<file path="src/rtl/video_pkg.sv">
// Shared video types for the motion view compositor.
//   tile_sel_e         : quadrant selector for the 2x2 tiled output
//   rgb_t              : packed R/G/B pixel at the default channel width
//   DEFAULT_BORDER_RGB : full red, no green/blue
package video_pkg;

  localparam int unsigned RGB_DEFAULT_W = 4;

  typedef enum logic [1:0] {
    TILE_LT = 2'd0,
    TILE_RT = 2'd1,
    TILE_LB = 2'd2,
    TILE_RB = 2'd3
  } tile_sel_e;

  typedef struct packed {
    logic [RGB_DEFAULT_W-1:0] r;
    logic [RGB_DEFAULT_W-1:0] g;
    logic [RGB_DEFAULT_W-1:0] b;
  } rgb_t;

  localparam rgb_t DEFAULT_BORDER_RGB = '{r: '1, g: '0, b: '0};

endpackage

</file>
<file path="src/rtl/motion_view_compositor_if.sv">
// Pixel/control bundle between the video source and the compositor.
//   Source -> compositor : vref, x_local, y_local, display_enable, tile_sel,
//                          motion_detected, blink_en, tile0_rgb, tile1..3_y
//   Compositor -> source : frame_count, frame_done, alarm, red/green/blue_port
interface motion_view_compositor_if #(
  parameter int unsigned COLOR_W   = 4,
  parameter int unsigned FRAME_MOD = 3
) ();

  localparam int unsigned CNT_W = (FRAME_MOD > 1) ? $clog2(FRAME_MOD) : 1;

  logic                       vref;
  logic [9:0]                 x_local;
  logic [9:0]                 y_local;
  logic                       display_enable;
  video_pkg::tile_sel_e       tile_sel;
  logic                       motion_detected;
  logic                       blink_en;
  logic [3*COLOR_W-1:0]       tile0_rgb;
  logic [COLOR_W-1:0]         tile1_y;
  logic [COLOR_W-1:0]         tile2_y;
  logic [COLOR_W-1:0]         tile3_y;

  logic [CNT_W-1:0]           frame_count;
  logic                       frame_done;
  logic                       alarm;
  logic [COLOR_W-1:0]         red_port;
  logic [COLOR_W-1:0]         green_port;
  logic [COLOR_W-1:0]         blue_port;

  modport master (
    output vref, x_local, y_local, display_enable, tile_sel,
           motion_detected, blink_en, tile0_rgb, tile1_y, tile2_y, tile3_y,
    input  frame_count, frame_done, alarm, red_port, green_port, blue_port
  );

  modport slave (
    input  vref, x_local, y_local, display_enable, tile_sel,
           motion_detected, blink_en, tile0_rgb, tile1_y, tile2_y, tile3_y,
    output frame_count, frame_done, alarm, red_port, green_port, blue_port
  );

endinterface

</file>
<file path="src/rtl/frame_tick_gen.sv">
// Frame tick generator: detects vref edges and keeps a modulo frame counter.
//   clk, reset   : clock, async active-high reset
//   vref         : camera frame sync
//   frame_done_c : one-cycle tick per qualifying vref edge (combinational)
//   frame_count  : registered frame index, wraps at FRAME_MOD
module frame_tick_gen #(
  parameter int unsigned FRAME_MOD = 3,
  parameter int unsigned EDGE_MODE = 0,
  parameter int unsigned CNT_W     = (FRAME_MOD > 1) ? $clog2(FRAME_MOD) : 1
) (
  input  logic             clk,
  input  logic             reset,
  input  logic             vref,
  output logic             frame_done_c,
  output logic [CNT_W-1:0] frame_count
);

  logic             prev_vref_q;
  logic [CNT_W-1:0] frame_count_q;
  logic [CNT_W-1:0] frame_count_d;

  // Any toggle, or rising edge only, relative to last cycle's vref.
  always_comb begin
    if (EDGE_MODE == 0) begin
      frame_done_c = vref ^ prev_vref_q;
    end else begin
      frame_done_c = vref & ~prev_vref_q;
    end
  end

  always_comb begin
    frame_count_d = frame_count_q;
    if (frame_done_c) begin
      if (frame_count_q == CNT_W'(FRAME_MOD - 1)) begin
        frame_count_d = '0;
      end else begin
        frame_count_d = frame_count_q + CNT_W'(1);
      end
    end
  end

  always_ff @(posedge clk or posedge reset) begin
    if (reset) begin
      prev_vref_q   <= 1'b0;
      frame_count_q <= '0;
    end else begin
      prev_vref_q   <= vref;
      frame_count_q <= frame_count_d;
    end
  end

  assign frame_count = frame_count_q;

endmodule

</file>
<file path="src/rtl/motion_view_compositor.sv">
// Composites a 2x2 camera view: tile 0 in colour with a blinking alarm
// border on motion, tiles 1-3 greyscale. Also reports frame ticks/count.
//   clk, reset : clock, async active-high reset
//   bus        : motion_view_compositor_if slave (pixel inputs, control,
//                frame_count/frame_done/alarm and registered RGB outputs)
module motion_view_compositor
  import video_pkg::*;
#(
  parameter int unsigned COLOR_W        = 4,
  parameter int unsigned FRAME_MOD      = 3,
  parameter int unsigned EDGE_MODE      = 0,
  parameter int unsigned TILE_W         = 320,
  parameter int unsigned TILE_H         = 240,
  parameter int unsigned LINE_THICKNESS = 20,
  parameter int unsigned HOLD_FRAMES    = 30,
  parameter int unsigned BLINK_FRAMES   = 8,
  parameter logic [3*COLOR_W-1:0] BORDER_RGB =
    {{COLOR_W{1'b1}}, {(2*COLOR_W){1'b0}}}
) (
  input  logic                      clk,
  input  logic                      reset,
  motion_view_compositor_if.slave   bus
);

  localparam int unsigned CNT_W   = (FRAME_MOD > 1) ? $clog2(FRAME_MOD) : 1;
  localparam int unsigned HOLD_W  = $clog2(HOLD_FRAMES + 1);
  localparam int unsigned BLINK_W = (BLINK_FRAMES > 1) ? $clog2(BLINK_FRAMES) : 1;

  localparam logic [9:0] X_LO = 10'(LINE_THICKNESS);
  localparam logic [9:0] X_HI = 10'(TILE_W - LINE_THICKNESS);
  localparam logic [9:0] Y_LO = 10'(LINE_THICKNESS);
  localparam logic [9:0] Y_HI = 10'(TILE_H - LINE_THICKNESS);

  typedef struct packed {
    logic [COLOR_W-1:0] r;
    logic [COLOR_W-1:0] g;
    logic [COLOR_W-1:0] b;
  } pix_t;

  function automatic pix_t grey(input logic [COLOR_W-1:0] v);
    return '{r: v, g: v, b: v};
  endfunction

  logic               frame_done_c;
  logic [HOLD_W-1:0]  hold_cnt_q,    hold_cnt_d;
  logic [BLINK_W-1:0] blink_cnt_q,   blink_cnt_d;
  logic               blink_phase_q, blink_phase_d;
  logic               alarm_q,       alarm_d;
  pix_t               rgb_q,         rgb_d;
  logic               border_pix_c;
  logic               border_vis_c;

  frame_tick_gen #(
    .FRAME_MOD (FRAME_MOD),
    .EDGE_MODE (EDGE_MODE),
    .CNT_W     (CNT_W)
  ) u_frame_tick_gen (
    .clk          (clk),
    .reset        (reset),
    .vref         (bus.vref),
    .frame_done_c (frame_done_c),
    .frame_count  (bus.frame_count)
  );

  // Alarm hold and blink timing, all stepped once per frame.
  // Motion reloads the hold even when it is about to expire.
  always_comb begin
    hold_cnt_d    = hold_cnt_q;
    blink_cnt_d   = blink_cnt_q;
    blink_phase_d = blink_phase_q;
    if (frame_done_c) begin
      if (bus.motion_detected) begin
        hold_cnt_d = HOLD_W'(HOLD_FRAMES);
      end else if (hold_cnt_q != '0) begin
        hold_cnt_d = hold_cnt_q - HOLD_W'(1);
      end
      if (blink_cnt_q == BLINK_W'(BLINK_FRAMES - 1)) begin
        blink_cnt_d   = '0;
        blink_phase_d = ~blink_phase_q;
      end else begin
        blink_cnt_d = blink_cnt_q + BLINK_W'(1);
      end
    end
    alarm_d = (hold_cnt_q != '0);
  end

  // Border ring on the colour tile only.
  always_comb begin
    border_pix_c = (bus.tile_sel == TILE_LT) &&
                   ((bus.x_local < X_LO) || (bus.x_local >= X_HI) ||
                    (bus.y_local < Y_LO) || (bus.y_local >= Y_HI));
    border_vis_c = alarm_q && (!bus.blink_en || blink_phase_q);
  end

  // Pixel mux; blanking forces black.
  always_comb begin
    rgb_d = '0;
    if (bus.display_enable) begin
      case (bus.tile_sel)
        TILE_LT: rgb_d = (border_pix_c && border_vis_c) ? pix_t'(BORDER_RGB)
                                                        : pix_t'(bus.tile0_rgb);
        TILE_RT: rgb_d = grey(bus.tile1_y);
        TILE_LB: rgb_d = grey(bus.tile2_y);
        TILE_RB: rgb_d = grey(bus.tile3_y);
      endcase
    end
  end

  always_ff @(posedge clk or posedge reset) begin
    if (reset) begin
      hold_cnt_q    <= '0;
      blink_cnt_q   <= '0;
      blink_phase_q <= 1'b0;
      alarm_q       <= 1'b0;
      rgb_q         <= '0;
    end else begin
      hold_cnt_q    <= hold_cnt_d;
      blink_cnt_q   <= blink_cnt_d;
      blink_phase_q <= blink_phase_d;
      alarm_q       <= alarm_d;
      rgb_q         <= rgb_d;
    end
  end

  assign bus.frame_done = frame_done_c;
  assign bus.alarm      = alarm_q;
  assign bus.red_port   = rgb_q.r;
  assign bus.green_port = rgb_q.g;
  assign bus.blue_port  = rgb_q.b;

endmodule

</file>
<file path="src/flat_wrapper.sv">
// flat-port wrapper written by rule: the top's interface ports become plain ports
module motion_view_compositor_flat import video_pkg::*;
#(
  parameter int unsigned COLOR_W        = 4,
  parameter int unsigned FRAME_MOD      = 3,
  parameter int unsigned EDGE_MODE      = 0,
  parameter int unsigned TILE_W         = 320,
  parameter int unsigned TILE_H         = 240,
  parameter int unsigned LINE_THICKNESS = 20,
  parameter int unsigned HOLD_FRAMES    = 30,
  parameter int unsigned BLINK_FRAMES   = 8,
  parameter logic [3*COLOR_W-1:0] BORDER_RGB =
    {{COLOR_W{1'b1}}, {(2*COLOR_W){1'b0}}}
)
  (clk, reset, bus_vref, bus_x_local, bus_y_local, bus_display_enable, bus_tile_sel, bus_motion_detected, bus_blink_en, bus_tile0_rgb, bus_tile1_y, bus_tile2_y, bus_tile3_y, bus_frame_count, bus_frame_done, bus_alarm, bus_red_port, bus_green_port, bus_blue_port);
  motion_view_compositor_if #(.COLOR_W(COLOR_W), .FRAME_MOD(FRAME_MOD)) bus_i ();
  input  logic clk;
  input  logic reset;
  input wire logic [$bits(bus_i.vref)-1:0] bus_vref;
  input wire logic [$bits(bus_i.x_local)-1:0] bus_x_local;
  input wire logic [$bits(bus_i.y_local)-1:0] bus_y_local;
  input wire logic [$bits(bus_i.display_enable)-1:0] bus_display_enable;
  input wire logic [$bits(bus_i.tile_sel)-1:0] bus_tile_sel;
  input wire logic [$bits(bus_i.motion_detected)-1:0] bus_motion_detected;
  input wire logic [$bits(bus_i.blink_en)-1:0] bus_blink_en;
  input wire logic [$bits(bus_i.tile0_rgb)-1:0] bus_tile0_rgb;
  input wire logic [$bits(bus_i.tile1_y)-1:0] bus_tile1_y;
  input wire logic [$bits(bus_i.tile2_y)-1:0] bus_tile2_y;
  input wire logic [$bits(bus_i.tile3_y)-1:0] bus_tile3_y;
  output wire logic [$bits(bus_i.frame_count)-1:0] bus_frame_count;
  output wire logic [$bits(bus_i.frame_done)-1:0] bus_frame_done;
  output wire logic [$bits(bus_i.alarm)-1:0] bus_alarm;
  output wire logic [$bits(bus_i.red_port)-1:0] bus_red_port;
  output wire logic [$bits(bus_i.green_port)-1:0] bus_green_port;
  output wire logic [$bits(bus_i.blue_port)-1:0] bus_blue_port;
  assign bus_i.vref = bus_vref;
  assign bus_i.x_local = bus_x_local;
  assign bus_i.y_local = bus_y_local;
  assign bus_i.display_enable = bus_display_enable;
  assign bus_i.tile_sel = bus_tile_sel;
  assign bus_i.motion_detected = bus_motion_detected;
  assign bus_i.blink_en = bus_blink_en;
  assign bus_i.tile0_rgb = bus_tile0_rgb;
  assign bus_i.tile1_y = bus_tile1_y;
  assign bus_i.tile2_y = bus_tile2_y;
  assign bus_i.tile3_y = bus_tile3_y;
  assign bus_frame_count = bus_i.frame_count;
  assign bus_frame_done = bus_i.frame_done;
  assign bus_alarm = bus_i.alarm;
  assign bus_red_port = bus_i.red_port;
  assign bus_green_port = bus_i.green_port;
  assign bus_blue_port = bus_i.blue_port;
  motion_view_compositor #(.COLOR_W(COLOR_W), .FRAME_MOD(FRAME_MOD), .EDGE_MODE(EDGE_MODE), .TILE_W(TILE_W), .TILE_H(TILE_H), .LINE_THICKNESS(LINE_THICKNESS), .HOLD_FRAMES(HOLD_FRAMES), .BLINK_FRAMES(BLINK_FRAMES), .BORDER_RGB(BORDER_RGB)) u_core (.clk(clk), .reset(reset), .bus(bus_i));
endmodule
</file>
<file path="config.mk">
export PLATFORM = ihp-sg13g2
export DESIGN_NAME = motion_view_compositor_flat
export DESIGN_NICKNAME = d
export VERILOG_FILES = /design/src/rtl/video_pkg.sv /design/src/rtl/motion_view_compositor_if.sv /design/src/rtl/frame_tick_gen.sv /design/src/rtl/motion_view_compositor.sv /design/src/flat_wrapper.sv
export SDC_FILE = /design/constraint.sdc
export NUM_CORES = 1
export LEC_CHECK = 0
export BUFFER_PORTS_ARGS = -buffer_cell sg13g2_buf_2
export CORE_UTILIZATION = 46
export DETAILED_ROUTE_END_ITERATION = 12
export PLACE_DENSITY = 0.8
export SYNTH_ARGS = -nofsm -noshare
export SYNTH_HDL_FRONTEND = slang
export SYNTH_HIERARCHICAL = 1
export SYNTH_SLANG_ARGS = --single-unit
</file>
<file path="constraint.sdc">
create_clock -name clk -period 1.2 [get_ports clk]
set_clock_uncertainty 0.1 [all_clocks]
set_input_delay 0.12 -clock clk [delete_from_list [all_inputs] [get_ports clk]]
set_output_delay 0.12 -clock clk [all_outputs]
set_load 0.02 [all_outputs]
</file>
==> impl_metrics.json, run 1 <==
{
  "r2r-end": "u_core/hold_cnt_q[1]$_DFFE_PP0P_",
  "worst_ep_arrival_time_ps": 1040,
  "min_path_type": "primary input to flip-flop",
  "slew_viol_final": 0,
  "syn_inst": 117,
  "vias": 1118,
  "setup-tns-final_ps": 0,
  "area_growth_pct": 37.86,
  "cts_buffers": 5,
  "synth_simple_gate_area_share": 0.1426,
  "finalNetCount": 255,
  "rr_startpoint": "u_core/hold_cnt_q[0]$_DFFE_PP0P_",
  "max_clock_freq_ghz": 0.9438,
  "die_w_microns": 103.8,
  "ys_top_cells_by_area": "dfrbpq_1 (56%), a21o_1 (5.8%), mux2_1 (5.8%)",
  "overflow": 0,
  "synth_area_per_cell_sq_um": 18.59,
  "synth_compound_area_frac": 0.1634,
  "drc": 0,
  "synth_top_area_share": 0.5630,
  "cts_sinks": 25,
  "p_leak_nw": 110.4,
  "worstSetupEndpointType": "flip-flop",
  "whs_ps": 30.56,
  "cts_setup_buffers": 0,
  "finalCritPeriodShare": 0.8829,
  "wl_per_cell_microns": 23.20,
  "ctsLongestPathBuffers": 2,
  "status": "finished, final reports clean",
  "track_usage": 0.06131,
  "tap_cells": 0,
  "crit_chain": "nor4_1, nor2b_1, nor2_1, o21ai_1, a22oi_1",
  "hold_viol": 0,
  "required_ps": 1180,
  "ir_drop_mv": 10.42,
  "cap_violations": 0,
  "root_buffer": "buf_2",
  "min_to": "u_core/bus.red_port[3]$_DFF_PP0_",
  "synth_seq_area_share": 0.5630,
  "drt-total-wl_mm": 4.733,
  "ff2ff_setup_slack_ps": 140,
  "multi_input_area_sq_um": 865.5,
  "ff_latch_area_sq_um": 1225,
  "yosys_warnings": 5,
  "p_per_area_nw_per_um2": 680.7,
  "synthFlopType": "dfrbpq_1",
  "htree_levels": 2,
  "gp_congestion": 0.6215,
  "die_area_sq_um": 10770,
  "min_period_ps": 1059,
  "worst_pin_slew_ps": 208.8,
  "critPathKind": "flip-flop to flip-flop",
  "fin_util": 0.6848,
  "rows": 17,
  "synth.most_common_cell": "dfrbpq_1",
  "synth_comb_area_leader": "compound AO/OA/AOI/OAI gates",
  "min-delay-start": "bus_tile0_rgb[11]",
  "portBuffers": 63,
  "synth_xor_area_frac": 0.03337,
  "grt_pass1_wl_mm": 7.207,
  "core_area_sq_um": 4380,
  "antenna_found_initial": 0,
  "ant_nets": 0,
  "path_max_fanout": 6,
  "synth.distinct_cells": 25,
  "pin_count": 68,
  "fillers": 195,
  "initial_core_util": 0.4967,
  "r2r_cells": 5,
  "synthTopCellsByCount": "dfrbpq_1 (25), a21o_1 (10), inv_1 (10)",
  "avgViaCountPerCell": 5.480,
  "total_power_mw": 2.041,
  "drt_first_pass_iters": 4,
  "synth_seq_cells": 25,
  "synth_mux_area_frac": 0.05839,
  "rsz0062_at_grt": "no",
  "cts_tree": "done",
  "cpPeakStageDelay_ps": 230,
  "synth_area_sq_um": 2175,
  "slowest_stage": "dfrbpq_1",
  "grt_max_degree": 9,
  "clkLatencyLatePin_ps": 190,
  "drt_iter0_markers": 43,
  "grt_pass1_vias": 1133,
  "yosys.area.top_type": "dfrbpq_1",
  "drive_gt1_frac": 0.3382,
  "cp-start-kind": "flip-flop",
  "die_y_microns": 103.8,
  "worst_slew_margin_rel": 0.9167,
  "dpl.hpwl_mm": 3.828,
  "synth_nets": 169,
  "hold_depth": 3,
  "clk_pin_slew_worst_paths_ps": 70,
  "setup_violations": 0,
  "drv_fanout": 0,
  "diodes": 0
}
==> logic make-up (layout without fill, tap and decap cells) <==
kind of cell           after synthesis  after routing
multiplexers                         7              7
XOR/XNOR                             5              5
flip-flops                          25             25
AND/OR/NAND/NOR                     35             35
AO/OA/AOI/OAI                       33             33
buffers and inverters               12             99
==> timing repair <==
item | 4_1_cts | 5_1_grt
resized for setup | 0 | 0
hold buffers | 6 | 4
endpoints found under the hold margin | 6 | 4
==> worst max-delay path by stage <==
stage          cells after the start  slack, ps                                          start                                  to
2_1_floorplan                      4         50  u_core/u_frame_tick_gen/prev_vref_q$_DFF_PP0_   u_core/blink_cnt_q[2]$_DFFE_PP0P_
3_3_place_gp                       7         80                                 bus_y_local[8]   u_core/bus.blue_port[1]$_DFF_PP0_
3_5_place_dp                       7         70                                 bus_y_local[8]  u_core/bus.green_port[3]$_DFF_PP0_
4_1_cts                            3        120  u_core/u_frame_tick_gen/prev_vref_q$_DFF_PP0_                      bus_frame_done
5_1_grt                            5         10               u_core/blink_phase_q$_DFFE_PP0P_   u_core/bus.blue_port[2]$_DFF_PP0_
6_report                           5        140               u_core/hold_cnt_q[0]$_DFFE_PP0P_    u_core/hold_cnt_q[1]$_DFFE_PP0P_
==> routing by layer <==
metal,part of all wire,global-route usage,wire (microns),up-vias
Metal1,-,-,-,605
Metal2,0.50,0.1475,2361,497
Metal3,0.49,0.1031,2315,16
Metal4,0.012,0,57,0
Metal5,0,0,0,-
==> metrics by stage <==
step	setup slack (ps)	area, sq um	instances
finish	140.5	2999	204
global placement	79.72	2774	186
CTS	122.8	2934	200
global route	14.12	2999	204
detailed placement	66.72	2774	186
floorplan	52.31	2175	117
==> cell type report <==
cell class	count	area share
sequential	25	0.4083
multi-input combinational	80	0.2886
timing repair buffer	81	0.2644
inverter	10	0.01815
clock buffer	5	0.01512
clock inverter	3	0.005445
==> state kept, by name, indices dropped and copies added, names as in the netlist <==
name / flops
u_core/hold_cnt_q: 5
u_core/bus.blue_port: 4
u_core/bus.green_port: 4
u_core/bus.red_port: 4
u_core/blink_cnt_q: 3
u_core/u_frame_tick_gen/frame_count: 2
u_core/blink_phase_q: 1
u_core/bus.alarm: 1
u_core/u_frame_tick_gen/prev_vref_q: 1
==> placed cells by master, fill, tap and decap left out, types with 2 or more instances in the layout <==
| cell | synthesis | final |
|---|---|---|
| buf_2 | 0 | 68 |
| dfrbpq_1 | 25 | 25 |
| inv_1 | 10 | 13 |
| dlygate4sd3_1 | 0 | 10 |
| a21o_1 | 10 | 10 |
| nand2_1 | 9 | 9 |
| o21ai_1 | 9 | 9 |
| buf_1 | 1 | 8 |
| a22oi_1 | 8 | 8 |
| mux2_1 | 7 | 7 |
| nor2_1 | 7 | 7 |
| a21oi_1 | 5 | 5 |
| nor2b_1 | 4 | 4 |
| xnor2_1 | 3 | 3 |
| nor4_1 | 3 | 3 |
| nor3_1 | 3 | 3 |
| nand3_1 | 2 | 2 |
| xor2_1 | 2 | 2 |
==> where the power goes <==
part | internal [mW] | switching (mW)
Sequential | 1.33 | 0.0770
Combinational | 0.210 | 0.174
Clock | 0.0910 | 0.160
==> critical path: cells and delay by family, from the launching register on <==
| family | cells | cell delay [ps] |
|---|---|---|
| AO/OA/AOI/OAI | 2 | 170 |
| flip-flops | 1 | 230 |
| AND/OR/NAND/NOR | 3 | 430 |
No activity file was read; power rests on OpenSTA's default activity.
==> inputs of run 2 (changes only) <==
REMOVE_ABC_BUFFERS = 1   (was unset)
==> run 2 against run 1 <==
  * Critical path depth stayed put
  * Global-route usage grew 0.54 points
  * Setup slack worse by 80 ps
  * Register-to-register slack hardly changed
  * Maximum frequency is 7.0% lower
  * Sequential share of layout area shrank 0.46 points
  * Flip-flop and latch count unchanged
  * Clock power grew 2%
  * Critical endpoint is now bus_frame_done
==> impl_metrics.json, run 2 (synthesis results as in run 1) <==
{
  "status": "finished, final reports clean",
  "vias": 1157,
  "die_y_microns": 103.8,
  "portBuffers": 63,
  "grt_pass1_vias": 1171,
  "dpl.hpwl_mm": 4.114,
  "endpoint": "bus_frame_done",
  "die_w_microns": 103.8,
  "cpLargestDelayFamily": "buffers and inverters",
  "pin_count": 68,
  "finalNetCount": 258,
  "slew_viol_final": 0,
  "hold_viol": 0,
  "drt_first_pass_iters": 4,
  "cts_setup_buffers": 0,
  "area_growth_pct": 39.45,
  "overflow": 0,
  "gp_congestion": 0.5785,
  "htree_levels": 2,
  "wl_per_cell_microns": 24.22,
  "r2r_cells": 5,
  "drive_gt1_frac": 0.3430,
  "drc": 0,
  "worst_slew_margin_rel": 0.9159,
  "p_per_area_nw_per_um2": 676.8,
  "min_path_type": "primary input to flip-flop",
  "rr_startpoint": "u_core/hold_cnt_q[0]$_DFFE_PP0P_",
  "cts_buffers": 5,
  "clk_pin_slew_worst_paths_ps": 70,
  "switching_share": 0.2043,
  "power.internal_mw": 1.634,
  "fillers": 205,
  "ant_nets": 0,
  "drt-total-wl_mm": 5.013,
  "crit_buf_inv": 4,
  "core_area_sq_um": 4380,
  "path_max_fanout": 6,
  "largest_reg_flops": 5,
  "p_clk_frac": 0.125,
  "rsz0062_at_grt": "no",
  "grt_pass1_wl_mm": 7.711,
  "final_cell_mix": "buf_2 (70), dfrbpq_1 (25), inv_1 (13), dlygate4sd3_1 (11), a21o_1 (10)",
  "cp-start-kind": "primary input",
  "total_power_mw": 2.053,
  "tap_cells": 0,
  "rows": 17,
  "initial_core_util": 0.4967,
  "top_register": "u_core/hold_cnt_q",
  "final_common_cell": "buf_2",
  "worst_ep_arrival_time_ps": 920,
  "seq_power_share": 0.685,
  "max_clock_freq_ghz": 0.8776,
  "drv_fanout": 0,
  "r2r-end": "u_core/hold_cnt_q[1]$_DFFE_PP0P_",
  "cts_sinks": 25,
  "die_area_sq_um": 10770,
  "p_leak_nw": 106.8,
  "crit_chain": "dlygate4sd3_1, buf_2, xor2_1, buf_2, buf_2",
  "root_buffer": "buf_2",
  "ff2ff_setup_slack_ps": 150,
  "avgViaCountPerCell": 5.589,
  "slowest_stage": "dlygate4sd3_1",
  "required_ps": 980,
  "track_usage": 0.06667,
  "cap_violations": 0,
  "ir_drop_mv": 5.382,
  "finalCritPeriodShare": 0.9496,
  "worstSetupEndpointType": "output pin",
  "crit_path_start": "bus_vref",
  "critPathKind": "primary input to output pin",
  "diodes": 0,
  "grt_max_degree": 9,
  "cp.depth": 5,
  "switching_power_mw": 0.4194,
  "cp_common_cell": "buf_2",
  "setup_violations": 0,
  "ctsLongestPathBuffers": 2,
  "worst_pin_slew_ps": 211.0,
  "cts_tree": "done",
  "whs_ps": 21.11,
  "combPwrFrac": 0.190,
  "antenna_found_initial": 0,
  "drt_iter0_markers": 70,
  "cpPeakStageDelay_ps": 360,
  "clkLatencyLatePin_ps": 200,
  "fin_util": 0.6926,
  "min_period_ps": 1139
}
## run 2: cell count changes in the layout (fill, tap and decap cells not counted), sizes merged
cell and delta:
dlygate4sd3 +1, buf +2
## run 2: area by class of cell
class                   count  area (sq um)  area share
multi-input cells          80         865.5      0.2853
flip-flops and latches     25          1225      0.4037
clock buffers               5         45.36     0.01495
clock inverters             3         16.33    0.005383
inverters                  10         54.43     0.01794
repair buffers             84         827.4      0.2727
## run 2: worst min-delay path by stage
| stage | startpoint | depth (start not counted) | end |
|---|---|---|---|
| floorplan | bus_vref | 0 | u_core/u_frame_tick_gen/prev_vref_q$_DFF_PP0_ |
| global placement | bus_vref | 1 | u_core/u_frame_tick_gen/prev_vref_q$_DFF_PP0_ |
| detailed placement | bus_vref | 1 | u_core/u_frame_tick_gen/prev_vref_q$_DFF_PP0_ |
| CTS | bus_tile0_rgb[0] | 2 | u_core/bus.blue_port[0]$_DFF_PP0_ |
| global route | bus_tile0_rgb[9] | 3 | u_core/bus.red_port[1]$_DFF_PP0_ |
| finish | bus_tile0_rgb[10] | 3 | u_core/bus.red_port[2]$_DFF_PP0_ |
## run 2: worst min-delay path: stages
cell     delay (ps)
buf_2            50
a21oi_1          50
nand2_1          40
## run 2: per-layer routing
layer,GRT usage,up-vias,routed length [microns],share of wire
Metal1,-,613,-,-
Metal2,0.1644,512,2549,0.51
Metal5,0,-,0,0
Metal4,0.001366,0,134,0.027
Metal3,0.1082,32,2329,0.46
## run 2: stage by stage
| stage | setup slack [ps] | std cells | setup TNS (ps) | cell area [sq um] |
|---|---|---|---|---|
| global route | 21.31 | 207 | 0 | 3034 |
| finish | 60.51 | 207 | 0 | 3034 |
| CTS | 8.590 | 204 | 0 | 2983 |
| floorplan | -38.57 | 115 | -38.57 | 2145 |
| global placement | 52.12 | 188 | 0 | 2791 |
| detailed placement | 27.58 | 188 | 0 | 2791 |
## run 2: power by group through the flow
stage	sequential (mW)	combinational (mW)	clock, mW
floorplan	1.45	0.179	0
global placement	1.42	0.356	0
detailed placement	1.43	0.366	0
CTS	1.41	0.386	0.265
global route	1.42	0.433	0.303
finish	1.41	0.391	0.256
## run 2: timing repair
item                       CTS  global route
setup endpoints to repair    0             1
hold endpoints to repair     8             3
hold buffers                 8             3
resized for setup            0             1
